`src/rtl/fb_pkg.sv`:
```
// Shared framebuffer definitions for the Game Boy capture / VGA path.
// Holds the framebuffer geometry, the pixel address/data types, the
// entry format carried by the write FIFO and the arbiter grant encoding.
package fb_pkg;

    localparam int FB_WIDTH  = 160;
    localparam int FB_HEIGHT = 144;
    localparam int FB_PIXELS = FB_WIDTH * FB_HEIGHT;
    localparam int ADDR_W    = 15;
    localparam int DATA_W    = 2;

    typedef logic [ADDR_W-1:0] pixAddr_t;
    typedef logic [DATA_W-1:0] pixData_t;

    // One queued capture pixel: where it goes and what shade it is.
    typedef struct packed {
        pixAddr_t addr;
        pixData_t data;
    } wrEntry_t;

    // Which client owns the RAM port in the current cycle.
    typedef enum logic [1:0] {
        GNT_IDLE  = 2'd0,
        GNT_WRITE = 2'd1,
        GNT_READ  = 2'd2
    } grant_e;

    // True when the pixel address falls inside the 160x144 frame.
    function automatic logic inRange(input pixAddr_t a);
        return a < pixAddr_t'(FB_PIXELS);
    endfunction

endpackage

```
`src/rtl/fb_wr_fifo.sv`:
```
// Synchronous write FIFO for the capture path.
// Ports:
//   clk_i        system clock
//   rst_i        synchronous active-high reset, empties the FIFO
//   flush_i      drops every queued entry on the next edge
//   push_i       enqueue pushEntry_i (ignored when full or flushing)
//   pushEntry_i  {addr,data} of the pixel to queue
//   pop_i        dequeue the head entry (ignored when empty or flushing)
//   head_o       oldest queued entry
//   level_o      number of queued entries
//   full_o       level_o == DEPTH
//   empty_o      level_o == 0
// There is no bypass path: an entry pushed this cycle is visible at the
// head at the earliest on the next cycle.
module fb_wr_fifo
    import fb_pkg::*;
#(
    parameter int  DEPTH = 4,
    localparam int PTR_W = $clog2(DEPTH),
    localparam int LVL_W = PTR_W + 1
) (
    input  logic             clk_i,
    input  logic             rst_i,
    input  logic             flush_i,
    input  logic             push_i,
    input  wrEntry_t         pushEntry_i,
    input  logic             pop_i,
    output wrEntry_t         head_o,
    output logic [LVL_W-1:0] level_o,
    output logic             full_o,
    output logic             empty_o
);

    wrEntry_t         storage_q [DEPTH];
    logic [PTR_W-1:0] wrPtr_q, wrPtr_d;
    logic [PTR_W-1:0] rdPtr_q, rdPtr_d;
    logic [LVL_W-1:0] level_q, level_d;
    logic             doPush, doPop;

    assign full_o  = (level_q == LVL_W'(DEPTH));
    assign empty_o = (level_q == '0);
    assign head_o  = storage_q[rdPtr_q];
    assign level_o = level_q;
    assign doPush  = push_i & ~full_o & ~flush_i;
    assign doPop   = pop_i & ~empty_o & ~flush_i;

    // Pointer and level bookkeeping; DEPTH is a power of two so the
    // pointers simply wrap.
    always_comb begin
        wrPtr_d = wrPtr_q;
        rdPtr_d = rdPtr_q;
        level_d = level_q;
        if (flush_i) begin
            wrPtr_d = '0;
            rdPtr_d = '0;
            level_d = '0;
        end else begin
            if (doPush) begin
                wrPtr_d = wrPtr_q + PTR_W'(1);
            end
            if (doPop) begin
                rdPtr_d = rdPtr_q + PTR_W'(1);
            end
            level_d = level_q + LVL_W'(doPush) - LVL_W'(doPop);
        end
    end

    // State registers; the storage array itself needs no reset because
    // nothing reads it while the level is zero.
    always_ff @(posedge clk_i) begin
        if (rst_i) begin
            wrPtr_q <= '0;
            rdPtr_q <= '0;
            level_q <= '0;
        end else begin
            wrPtr_q <= wrPtr_d;
            rdPtr_q <= rdPtr_d;
            level_q <= level_d;
            if (doPush) begin
                storage_q[wrPtr_q] <= pushEntry_i;
            end
        end
    end

endmodule

```
`src/rtl/fb_port_arbiter.sv`:
```
// Shares the single-port 160x144x2bpp framebuffer RAM between the capture
// writer (buffered through fb_wr_fifo) and the VGA line prefetcher.
// Ports:
//   CLK, RST            clock, synchronous active-high reset
//   FLUSH               drop all queued writes (frame abort)
//   WR_VALID/ADDR/DATA  capture pixel; accepted when WR_READY is high
//   WR_READY            FIFO can take a pixel this cycle
//   RD_REQ/RD_ADDR      prefetch request, held until RD_GNT
//   RD_GNT              read issued to the RAM this cycle
//   RD_VALID/RD_DATA    read result, one cycle after RD_GNT
//   MEM_EN/WE/ADDR/WDATA  RAM command port (all zero when idle)
//   MEM_RDATA           RAM read data, one cycle after a read command
//   FIFO_LEVEL          number of queued writes
//   ERR_OOR             sticky out-of-range address flag
// Reads normally win; a pending write forces its way in when the FIFO is
// nearly full or has been denied STARVE_MAX cycles in a row.
module fb_port_arbiter
    import fb_pkg::*;
#(
    parameter int  FIFO_DEPTH = 4,
    parameter int  STARVE_MAX = 8,
    localparam int LVL_W      = $clog2(FIFO_DEPTH) + 1,
    localparam int STARVE_W   = $clog2(STARVE_MAX + 1)
) (
    input  logic              CLK,
    input  logic              RST,
    input  logic              FLUSH,
    input  logic              WR_VALID,
    input  logic [ADDR_W-1:0] WR_ADDR,
    input  logic [DATA_W-1:0] WR_DATA,
    output logic              WR_READY,
    input  logic              RD_REQ,
    input  logic [ADDR_W-1:0] RD_ADDR,
    output logic              RD_GNT,
    output logic              RD_VALID,
    output logic [DATA_W-1:0] RD_DATA,
    output logic              MEM_EN,
    output logic              MEM_WE,
    output logic [ADDR_W-1:0] MEM_ADDR,
    output logic [DATA_W-1:0] MEM_WDATA,
    input  logic [DATA_W-1:0] MEM_RDATA,
    output logic [LVL_W-1:0]  FIFO_LEVEL,
    output logic              ERR_OOR
);

    wrEntry_t            pushEntry, head;
    logic [LVL_W-1:0]    level;
    logic                full, empty, push, popHead;
    logic                pend, urgent, oorHit;
    grant_e              grant;
    logic [STARVE_W-1:0] starveCnt_q, starveCnt_d;
    logic                rdValid_q, rdValid_d;
    logic                rdOor_q, rdOor_d;
    logic                errOor_q, errOor_d;

    assign WR_READY  = ~full & ~FLUSH & ~RST;
    assign push      = WR_VALID & WR_READY;
    assign pushEntry = '{addr: WR_ADDR, data: WR_DATA};
    assign popHead   = (grant == GNT_WRITE);

    fb_wr_fifo #(.DEPTH(FIFO_DEPTH)) u_wrFifo (
        .clk_i      (CLK),
        .rst_i      (RST),
        .flush_i    (FLUSH),
        .push_i     (push),
        .pushEntry_i(pushEntry),
        .pop_i      (popHead),
        .head_o     (head),
        .level_o    (level),
        .full_o     (full),
        .empty_o    (empty)
    );

    // Arbitration: a queued write only yields to a read while it is
    // neither urgent nor starved.
    always_comb begin
        grant  = GNT_IDLE;
        pend   = ~empty & ~FLUSH & ~RST;
        urgent = (level >= LVL_W'(FIFO_DEPTH - 1))
               | (starveCnt_q == STARVE_W'(STARVE_MAX));
        if (pend && (!RD_REQ || urgent)) begin
            grant = GNT_WRITE;
        end else if (RD_REQ && !RST) begin
            grant = GNT_READ;
        end
    end

    // RAM command: out-of-range accesses are consumed without touching
    // the RAM and only raise the error flag.
    always_comb begin
        MEM_EN    = 1'b0;
        MEM_WE    = 1'b0;
        MEM_ADDR  = '0;
        MEM_WDATA = '0;
        oorHit    = 1'b0;
        case (grant)
            GNT_WRITE: begin
                if (inRange(head.addr)) begin
                    MEM_EN    = 1'b1;
                    MEM_WE    = 1'b1;
                    MEM_ADDR  = head.addr;
                    MEM_WDATA = head.data;
                end else begin
                    oorHit = 1'b1;
                end
            end
            GNT_READ: begin
                if (inRange(RD_ADDR)) begin
                    MEM_EN   = 1'b1;
                    MEM_ADDR = RD_ADDR;
                end else begin
                    oorHit = 1'b1;
                end
            end
            default: ;
        endcase
    end

    // Next-state for the starve counter, read pipeline and error flag.
    always_comb begin
        starveCnt_d = starveCnt_q;
        if (!pend || grant == GNT_WRITE) begin
            starveCnt_d = '0;
        end else if (starveCnt_q != STARVE_W'(STARVE_MAX)) begin
            starveCnt_d = starveCnt_q + STARVE_W'(1);
        end
        rdValid_d = (grant == GNT_READ);
        rdOor_d   = (grant == GNT_READ) & ~inRange(RD_ADDR);
        errOor_d  = errOor_q | oorHit;
    end

    // State registers, all cleared by the synchronous reset.
    always_ff @(posedge CLK) begin
        if (RST) begin
            starveCnt_q <= '0;
            rdValid_q   <= 1'b0;
            rdOor_q     <= 1'b0;
            errOor_q    <= 1'b0;
        end else begin
            starveCnt_q <= starveCnt_d;
            rdValid_q   <= rdValid_d;
            rdOor_q     <= rdOor_d;
            errOor_q    <= errOor_d;
        end
    end

    // Outputs are masked by RST so a read in flight when reset arrives
    // never surfaces, and stale state is hidden during the reset cycle.
    assign RD_GNT     = (grant == GNT_READ);
    assign RD_VALID   = rdValid_q & ~RST;
    assign RD_DATA    = (RD_VALID && !rdOor_q) ? MEM_RDATA : '0;
    assign FIFO_LEVEL = RST ? '0 : level;
    assign ERR_OOR    = errOor_q & ~RST;

endmodule

```
`config.mk`:
```
export PLATFORM = ihp-sg13g2
export DESIGN_NAME = fb_port_arbiter
export DESIGN_NICKNAME = d
export VERILOG_FILES = /design/src/rtl/fb_pkg.sv /design/src/rtl/fb_wr_fifo.sv /design/src/rtl/fb_port_arbiter.sv
export SDC_FILE = /design/constraint.sdc
export NUM_CORES = 1
export LEC_CHECK = 0
export ABC_CLOCK_PERIOD_IN_PS = 1900
export BUFFER_PORTS_ARGS = -buffer_cell sg13g2_buf_4
export CAP_MARGIN = 30
export CORE_MARGIN = 25
export CORE_UTILIZATION = 57
export CTS_CLUSTER_SIZE = 6
export DETAILED_ROUTE_END_ITERATION = 6
export PLACE_DENSITY_LB_ADDON = 0.08
export SYNTH_ARGS = -nofsm -noshare
export SYNTH_HDL_FRONTEND = slang
export SYNTH_SLANG_ARGS = --single-unit
```
`constraint.sdc`:
```
create_clock -name CLK -period 1.9 [get_ports CLK]
set_input_delay 0.38 -clock CLK [delete_from_list [all_inputs] [get_ports CLK]]
set_output_delay 0.38 -clock CLK [all_outputs]
set_load 0.02 [all_outputs]
```
==> results of run 1 <==
-- worst paths after layout --
path	slack, ns	from	to
setup / recovery	-0.11	flip-flop	MEM_ADDR[0]
hold reg to reg	0.32	starveCnt_q[3]	starveCnt_q[3]
setup reg to reg	0.39	u_wrFifo.level_o[0]	u_wrFifo.storage_q[0][8]
hold / removal	0.24	FLUSH	u_wrFifo.level_o[2]
-- registers in the layout, summed over array words and instances (netlist names), named ones only --
register,flops
u_wrFifo.storage_q,68
starveCnt_q,4
u_wrFifo.level_o,3
u_wrFifo.rdPtr_q,2
u_wrFifo.wrPtr_q,2
errOor_q,1
rdOor_q,1
rdValid_q,1
-- cell families after synthesis --
logic type | after synthesis | synth area share (%)
multiplexers | 86 | 25.7
flip-flops | 84 | 55.3
AND/OR/NAND/NOR | 71 | 8.73
other | 1 | 0.0975
XOR/XNOR | 4 | 0.780
buffers and inverters | 41 | 4.34
AO/OA/AOI/OAI | 34 | 5.09
-- critical path, delay by kind of cell (launching register included) --
kind            cells  cell delay (ns)
buf+inv             3             0.32
compound gates      3             0.44
flops               1             0.21
simple gates        1             0.12
mux                 1             0.23
-- power breakdown --
part | switching [mW] | internal, mW | total [mW]
Combinational | 0.139 | 0.216 | 0.355
Sequential | 0.0403 | 2.54 | 2.58
Clock | 0.466 | 0.653 | 1.12
-- routing by layer --
metal / global-route usage (%) / share of wire [%] / vias to the layer above
Metal1: - / - / 1541
Metal2: 18.8 / 57 / 1260
Metal3: 11.0 / 42 / 37
Metal4: 0 / 1.1 / 2
Metal5: 0 / 0.043 / -
-- cell type report --
type,count,share of cell area [%]
sequential,84,42.0
multi-input combinational,195,30.7
timing repair buffer,111,15.2
tie,84,6.20
clock buffer,17,3.99
inverter,23,1.27
clock inverter,12,0.665
-- per-stage QoR --
step                cells  TNS, ns  total power, mW  cell area (sq um)
floorplan             404        0             2.80               8050
global placement      482        0             2.92               9070
detailed placement    482  -0.0298             2.93               9070
CTS                   523    -1.15             4.07               9740
global route          526    -2.91             4.19               9820
finish                526    -1.15             4.06               9820
-- Yosys cell counts, types with 5 or more instances --
library cell and number:
a21oi_1 8, buf_2 8, or2_1 6, inv_1 23, mux4_1 17, and2_1 6
nand2b_1 5, mux2_2 7, o21ai_1 9, nor3_1 16, buf_4 5, a21o_1 12
dfrbpq_1 84, nor2b_1 9, nor2_1 12, mux2_1 62
-- timing repair --
item / in CTS / in global routing
pin swaps: 8 / 8
gates resized for setup: 18 / 9
setup endpoints to repair: 20 / 20
setup buffers: 12 / 5
cloned: 0 / 0
==> run_results.csv, run 1 <==
group,metric,value,unit
global_routing,grt_pass1_vias,3085,
setup_path,path_max_fanout,7,
timing,worstMarginPinSlew,0.289,ns
setup_path,crit_slowest_cell,"mux4_1",
layout,multi_input_area,3010,sq um
synthesis,syn_area,7440,sq um
timing,worst_slack,-0.115,ns
synthesis,synthDistinctLibCells,33,
floorplan,dieArea,27000,sq um
job,maxCapViolations,0,
timing,grt_setup_unrepaired,"yes",
detailed_routing,drt-initial-drc-count,141,
setup_path,max_stage_delay,0.23,ns
detailed_routing,wl,14000,um
global_routing,antenna_found_initial,0,
setup_path,path_class,"reg -> out",
timing,slew_viol_final,0,
clock_network,cts-root-buf,"buf_4",
layout,num-fill-cells,474,
status,status,"finished, violations left",
synthesis,ys_ff_latch,84,
clock_network,cts_buffers,17,
timing,setup_viol,17,
detailed_routing,wl_per_cell,26.6,um
clock_network,path_clk_slew,0.03,ns
clock_network,htreeDepth,4,
setup_path,cp-start-kind,"flip-flop",
setup_path,path_cells,"buf_16 -> mux4_1 -> or2_1 -> a21o_1 -> a21oi_2 -> buf_2 -> a21o_1 -> buf_8",
detailed_routing,viasPerCell,5.40,
synthesis,yosysTopAreaCell,"dfrbpq_1",
synthesis,synth_top_area_share,55.3,%
placed_design,pre_cts_ws,-0.0170,ns
timing,fmax,496,MHz
layout,seq_area,4130,sq um
clock_network,hold_buffers,0,
power,p_per_area,413,nW/um^2
detailed_routing,wl_metal3,5830,um
clock_network,clk_latency,0.33,ns
timing,fin_crit_sh,106,%
global_routing,grt_first_pass_wirelength,21600,um
floorplan,std_cell_rows,29,
synthesis,syn-instance-count,321,
timing,hold_viol,0,
detailed_routing,drc,0,
detailed_routing,dr_total_vias,2840,
timing,finClkSkew,0.00838,ns
synthesis,synth_area_per_cell,23.2,sq um
global_routing,grt_overflow,0,
timing,drv_fanout,1,
setup_path,critPathRequiredTime,1.52,ns
clock_network,clk_path_buf_depth,2,
floorplan,die_x,164,um
floorplan,tapCellCount,0,
setup_path,crit_arrival,1.63,ns
setup_path,reg2regPathDepth,7,
synthesis,yosysWarnings,1,
synthesis,synth_flop_cell,"dfrbpq_1",
floorplan,die_y,164,um
detailed_routing,metal4_length,157,um
power,ir_worst_vdd,0.00517,V
layout,drive_gt1_share,21.9,%
layout,antennaDiodeCount,0,
layout,final_util,78.8,%
floorplan,core,12500,sq um
timing,min_period,2.01,ns
layout,layout_commonest_cell,"tiehi",
placed_design,portBuffers,66,
clock_network,cts.sinks,84,
floorplan,initial_core_util,59.7,%
setup_path,path_common_cell,"a21o_1",
status,violations,"fanout limit, setup timing",
setup_path,critPathCaptureType,"primary output",
detailed_routing,drt_pass1_iterations,4,
synthesis,synth-seq-area-share,55.3,%
hold_path,hp-class,"in -> reg",
global_routing,grt_util_all_layers,7.23,%
detailed_routing,wl_metal2,8000,um
synthesis,synthTopCellsByArea,"dfrbpq_1, mux2_1, mux4_1",
layout,areaGrowthSynthToFinish,32.0,%
timing,whs,0.245,ns
layout,nNetsFinal,555,
clock_network,cts_tree,"built",
timing,relSlewSlack,88.5,%
floorplan,io_pins,67,
detailed_routing,ant_nets,0,
hold_path,holdPathStages,3,
layout,final_cell_mix,"tiehi, dfrbpq_1, mux2_1",
global_routing,grt_max_degree,17,
power,p_leak,245,nW
placed_design,dp_hpwl,11000,um
placed_design,gp_congestion,0.547,
(Power assumes the default switching activity.)
==> inputs of run 2 (changes only) <==
Settings changed: CORE_MARGIN 25 to not set, RECOVER_POWER set to 25.
==> run 2 against run 1 <==
The flow still finishes with violations (fanout limit, setup timing). Non-clock buffer count grew 2. Die area shrank 17%. Fmax rose by 0.71%. Flip-flop and latch count is the same. Via count rose by 2.6%. Core utilization fell by 0.55 points. Global-route usage grew 1.6 points. Largest cell class unchanged.
==> run_results.csv, run 2 (same netlist as run 1, synthesis figures left out) <==
group,metric,value,unit
power,ir_worst_vdd,0.00342,V
power,power.switching,648,uW
setup_path,critPathRequiredTime,1.52,ns
setup_path,path_cells,"buf_8 -> mux4_1 -> or2_1 -> a21o_1 -> a21oi_2 -> buf_2 -> a21o_1 -> buf_8",
placed_design,placed_cell_area,9040,sq um
placed_design,pre_cts_ws,0.0518,ns
timing,fmax,500,MHz
detailed_routing,wl_metal3,5750,um
floorplan,die_y,149,um
clock_network,clk_latency,0.34,ns
placed_design,portBuffers,66,
hold_path,hp-start,"FLUSH",
job,maxCapViolations,0,
hold_path,hp-class,"in -> reg",
global_routing,antenna_found_initial,0,
timing,slew_viol_final,0,
detailed_routing,drt_pass1_iterations,4,
floorplan,io_pins,67,
setup_path,max_stage_delay,0.25,ns
placed_design,dp_hpwl,10600,um
global_routing,grt_pass1_vias,3145,
detailed_routing,drc,0,
floorplan,tapCellCount,0,
layout,top_register,"u_wrFifo.storage_q",
global_routing,grt_max_degree,17,
power,p_leak,245,nW
power,clockPowerShare,27.5,%
detailed_routing,metal4_length,281,um
layout,seq_area,4120,sq um
layout,finish.instance_area,9760,sq um
floorplan,std_cell_rows,29,
setup_path,critPathCaptureType,"primary output",
clock_network,cts.sinks,84,
global_routing,grt_first_pass_wirelength,21500,um
setup_path,r2r-start,"u_wrFifo.level_o[0]",
detailed_routing,wl_per_cell,26.3,um
power,p_int,3.41,mW
placed_design,gp_congestion,0.486,
setup_path,reg2reg_slack,0.19,ns
power,combPwrFrac,8.8,%
layout,final_cell_mix,"tiehi, dfrbpq_1, mux2_1",
floorplan,core,12500,sq um
power,p_per_area,416,nW/um^2
setup_path,cp_top_family,"compound AO/OA/AOI/OAI gates",
detailed_routing,dr_total_vias,2913,
layout,num-fill-cells,485,
detailed_routing,ant_nets,0,
clock_network,cts_tree,"built",
timing,worst_slack,-0.100,ns
floorplan,die_x,149,um
timing,finClkSkew,0.00505,ns
timing,min_period,2.00,ns
timing,grt_setup_unrepaired,"yes",
layout,multi_input_area,2990,sq um
detailed_routing,viasPerCell,5.52,
layout,layout_commonest_cell,"tiehi",
floorplan,initial_core_util,59.7,%
global_routing,grt_util_all_layers,8.82,%
timing,relSlewSlack,88.0,%
detailed_routing,top_layer_used,"Metal5",
layout,areaGrowthSynthToFinish,31.1,%
layout,largest_reg_flops,68,
global_routing,grt_overflow,0,
layout,drive_gt1_share,20.5,%
timing,setup_viol,16,
setup_path,path_class,"reg -> out",
setup_path,r2r-end,"u_wrFifo.storage_q[0][16]",
status,violations,"fanout limit, setup timing",
detailed_routing,drt-initial-drc-count,143,
setup_path,reg2regPathDepth,7,
clock_network,path_clk_slew,0.04,ns
hold_path,hold-path-endpoint,"u_wrFifo.level_o[2]",
setup_path,path_buf_inv,3,
setup_path,crit_slowest_cell,"mux4_1",
setup_path,cp-start-kind,"flip-flop",
timing,drv_fanout,1,
layout,antennaDiodeCount,0,
hold_path,holdPathStages,3,
timing,worstMarginPinSlew,0.301,ns
timing,hold_viol,0,
clock_network,cts-root-buf,"buf_4",
setup_path,path_max_fanout,7,
clock_network,clk_path_buf_depth,2,
layout,nNetsFinal,557,
power,seqPwrFrac,63.7,%
status,status,"finished, violations left",
power,swShare,16.0,%
clock_network,htreeDepth,4,
clock_network,cts_buffers,17,
floorplan,dieArea,22300,sq um
timing,fin_crit_sh,105,%
detailed_routing,wl,13900,um
detailed_routing,wl_metal2,7820,um
setup_path,crit_arrival,1.62,ns
run 2: layout make-up:
cell class	count	area share [%]
Clock inverter	12	0.670
Clock buffer	17	4.02
Multi-Input combinational cell	195	30.7
Sequential cell	84	42.3
Timing Repair Buffer	113	14.8
Tie cell	84	6.25
Inverter	23	1.28
run 2: layer usage:
metal / vias to the layer above / GRT usage (%)
Metal2: 1320 / 22.9
Metal4: 3 / 0
Metal3: 44 / 13.4
Metal5: - / 0
Metal1: 1546 / -
run 2: worst max path at each step:
stage,start,end,slack [ns],depth (start not counted)
6_report,flip-flop,MEM_ADDR[11],-0.10,8
5_1_grt,flip-flop,MEM_ADDR[11],-0.22,8
4_1_cts,flip-flop,MEM_ADDR[7],-0.12,8
3_5_place_dp,RST,MEM_ADDR[1],0.05,9
3_3_place_gp,RST,MEM_ADDR[0],0.11,9
2_1_floorplan,RST,MEM_ADDR[3],0.13,9
run 2: through the flow:
stage / utilization [%] / power, mW / hold slack (ns) / instances / TNS (ns)
2_1_floorplan: - / 2.80 / 0.279 / 404 / 0
3_3_place_gp: 72.5 / 2.92 / 0.297 / 480 / 0
3_5_place_dp: 72.5 / 2.94 / 0.310 / 480 / 0
4_1_cts: 77.8 / 4.07 / 0.219 / 517 / -1.35
5_1_grt: 78.2 / 4.19 / 0.215 / 528 / -3.10
6_report: 78.2 / 4.06 / 0.229 / 528 / -1.11
run 2: what timing repair did:
| action | CTS | global route |
|---|---|---|
| hold buffers | 0 | 0 |
| pin swaps | 8 | 6 |
| setup buffers | 8 | 12 |
| gates resized for setup | 20 | 11 |
| setup endpoints to repair | 18 | 20 |
run 2: power groups by stage:
stage          logic [mW]  clock network (mW)  registers [mW]
2_1_floorplan       0.215                   0            2.59
3_3_place_gp        0.320                   0            2.60
3_5_place_dp        0.329                   0            2.61
4_1_cts             0.353                1.14            2.58
5_1_grt             0.390                1.21            2.59
6_report            0.358                1.12            2.58
run 2: worst reg2reg max path: cells and delay by family (launching register included):
| kind | cells | stage delay, ns |
|---|---|---|
| flops | 1 | 0.21 |
| simple gates | 3 | 0.41 |
| buf+inv | 2 | 0.47 |
| mux | 1 | 0.24 |
| compound gates | 1 | 0.25 |
==> inputs of run 3 (changes only) <==
Settings changed: RECOVER_POWER 25 to not set.
==> run 3 against run 2 <==
The run still ends with fanout limit, setup timing unresolved. Sequential share of layout area is 0.22 points lower. Worst setup slack got worse by 0.0096 ns. Register-to-register slack gained 0.20 ns. Clock skew barely moved.
==> run_results.csv, run 3 (same netlist as run 1, synthesis figures left out) <==
group,metric,value,unit
power,power.switching,645,uW
clock_network,clk_path_buf_depth,2,
global_routing,antenna_found_initial,0,
placed_design,gp_congestion,0.486,
power,p_per_area,413,nW/um^2
setup_path,path_max_fanout,7,
detailed_routing,ant_nets,0,
placed_design,post-place-cells,480,
setup_path,cp-start-kind,"flip-flop",
floorplan,die_x,149,um
floorplan,io_pins,67,
clock_network,hold_buffers,0,
layout,antennaDiodeCount,0,
clock_network,htreeDepth,4,
layout,finalNonFillerCells,528,
timing,worstMarginPinSlew,0.299,ns
detailed_routing,wl_per_cell,26.3,um
power,seqPwrFrac,63.7,%
global_routing,grt_util_all_layers,8.82,%
status,status,"finished, violations left",
floorplan,initial_core_util,59.7,%
timing,drv_fanout,1,
hold_path,hp-class,"in -> reg",
placed_design,dp_hpwl,10600,um
power,ir_worst_vdd,0.00342,V
power,p_int,3.41,mW
timing,setup_viol,16,
layout,multi_input_area,3010,sq um
layout,seq_area,4130,sq um
detailed_routing,drt-initial-drc-count,146,
setup_path,reg2regPathDepth,7,
power,clockPowerShare,27.4,%
timing,hold_viol,0,
global_routing,grt_overflow,0,
status,violations,"fanout limit, setup timing",
setup_path,crit_arrival,1.63,ns
layout,top_register,"u_wrFifo.storage_q",
setup_path,reg2reg_slack,0.39,ns
clock_network,cts_buffers,17,
timing,min_period,2.01,ns
detailed_routing,drt_pass1_iterations,4,
timing,finClkSkew,0.00476,ns
setup_path,path_class,"reg -> out",
global_routing,grt_pass1_vias,3145,
setup_path,r2r-end,"u_wrFifo.storage_q[0][16]",
layout,largest_reg_flops,68,
detailed_routing,drc,0,
job,maxCapViolations,0,
floorplan,die_y,149,um
detailed_routing,viasPerCell,5.53,
setup_path,setup.worst_path.end,"MEM_ADDR[11]",
clock_network,cts_tree,"built",
clock_network,cts.sinks,84,
layout,num-fill-cells,478,
floorplan,core,12500,sq um
timing,slew_viol_final,0,
global_routing,grt_max_degree,17,
setup_path,critPathRequiredTime,1.52,ns
timing,whs,0.231,ns
clock_network,path_clk_slew,0.04,ns
setup_path,r2r-start,"u_wrFifo.level_o[0]",
power,combPwrFrac,8.9,%
setup_path,critPathCaptureType,"primary output",
power,p_leak,244,nW
timing,worst_slack,-0.110,ns
timing,fmax,498,MHz
timing,relSlewSlack,88.1,%
power,swShare,15.9,%
layout,layout_commonest_cell,"tiehi",
global_routing,grt_first_pass_wirelength,21500,um
detailed_routing,dr_total_vias,2918,
timing,fin_crit_sh,106,%
detailed_routing,wl,13900,um
placed_design,portBuffers,66,
timing,grt_setup_unrepaired,"yes",
floorplan,std_cell_rows,29,
clock_network,clk_latency,0.34,ns
layout,areaGrowthSynthToFinish,31.8,%
layout,final_cell_mix,"tiehi, dfrbpq_1, mux2_1",
timing,setup_tns,-1.22,ns
clock_network,cts-root-buf,"buf_4",
floorplan,dieArea,22300,sq um
layout,drive_gt1_share,22.3,%
layout,nNetsFinal,557,
floorplan,tapCellCount,0,
## run 3: power groups by stage
| stage | logic (mW) | clock network [mW] | registers, mW |
|---|---|---|---|
| 2_1_floorplan | 0.215 | 0 | 2.59 |
| 3_3_place_gp | 0.320 | 0 | 2.60 |
| 5_1_grt | 0.392 | 1.21 | 2.59 |
| 4_1_cts | 0.353 | 1.14 | 2.58 |
| 3_5_place_dp | 0.329 | 0 | 2.61 |
| 6_report | 0.360 | 1.11 | 2.58 |
## run 3: final cells by class
cell class	count	area share, %
clock buffers	17	3.99
clock inverters	12	0.666
inverters	23	1.28
multi-input cells	195	30.7
flip-flops and latches	84	42.0
tie cells	84	6.21
repair buffers	113	15.1
## run 3: per-stage QoR
stage	util [%]	area, sq um	total power, mW	setup slack [ns]
after global routing	78.7	9810	4.19	-0.216
after detailed placement	72.5	9040	2.94	0.0518
after CTS	77.8	9700	4.07	-0.121
after floorplan	-	8050	2.80	0.133
final	78.7	9810	4.06	-0.110
after global placement	72.5	9040	2.92	0.110
## run 3: worst min path at each step
stage | from | endpoint | slack [ns] | cells past startpoint
final | FLUSH | u_wrFifo.level_o[2] | 0.23 | 3
after floorplan | errOor_q | errOor_q | 0.28 | 2
after global placement | starveCnt_q[3] | starveCnt_q[3] | 0.30 | 2
after global routing | FLUSH | u_wrFifo.level_o[2] | 0.22 | 3
after detailed placement | u_wrFifo.storage_q[0][8] | u_wrFifo.storage_q[0][8] | 0.31 | 1
after CTS | FLUSH | u_wrFifo.level_o[2] | 0.22 | 3
## run 3: repair_timing
| item | 4_1_cts | 5_1_grt |
|---|---|---|
| setup buffers | 8 | 12 |
| pin swaps | 8 | 6 |
| setup endpoints to repair | 18 | 20 |
| gates resized for setup | 20 | 11 |
## run 3: routing by layer
| metal | vias up | wire [um] | track usage [%] |
|---|---|---|---|
| Metal3 | 61 | 5740 | 13.4 |
| Metal5 | - | 50 | 0 |
| Metal2 | 1302 | 7770 | 22.9 |
| Metal4 | 11 | 317 | 0 |
| Metal1 | 1544 | - | - |
## run 3: worst max-delay path: stages (launching register included)
cell	delay (ns)
dfrbpq_1	0.19
buf_8	0.10
mux4_1	0.25
or2_1	0.12
a21o_1	0.14
a21oi_2	0.14
buf_2	0.13
a21o_1	0.14
buf_8	0.09
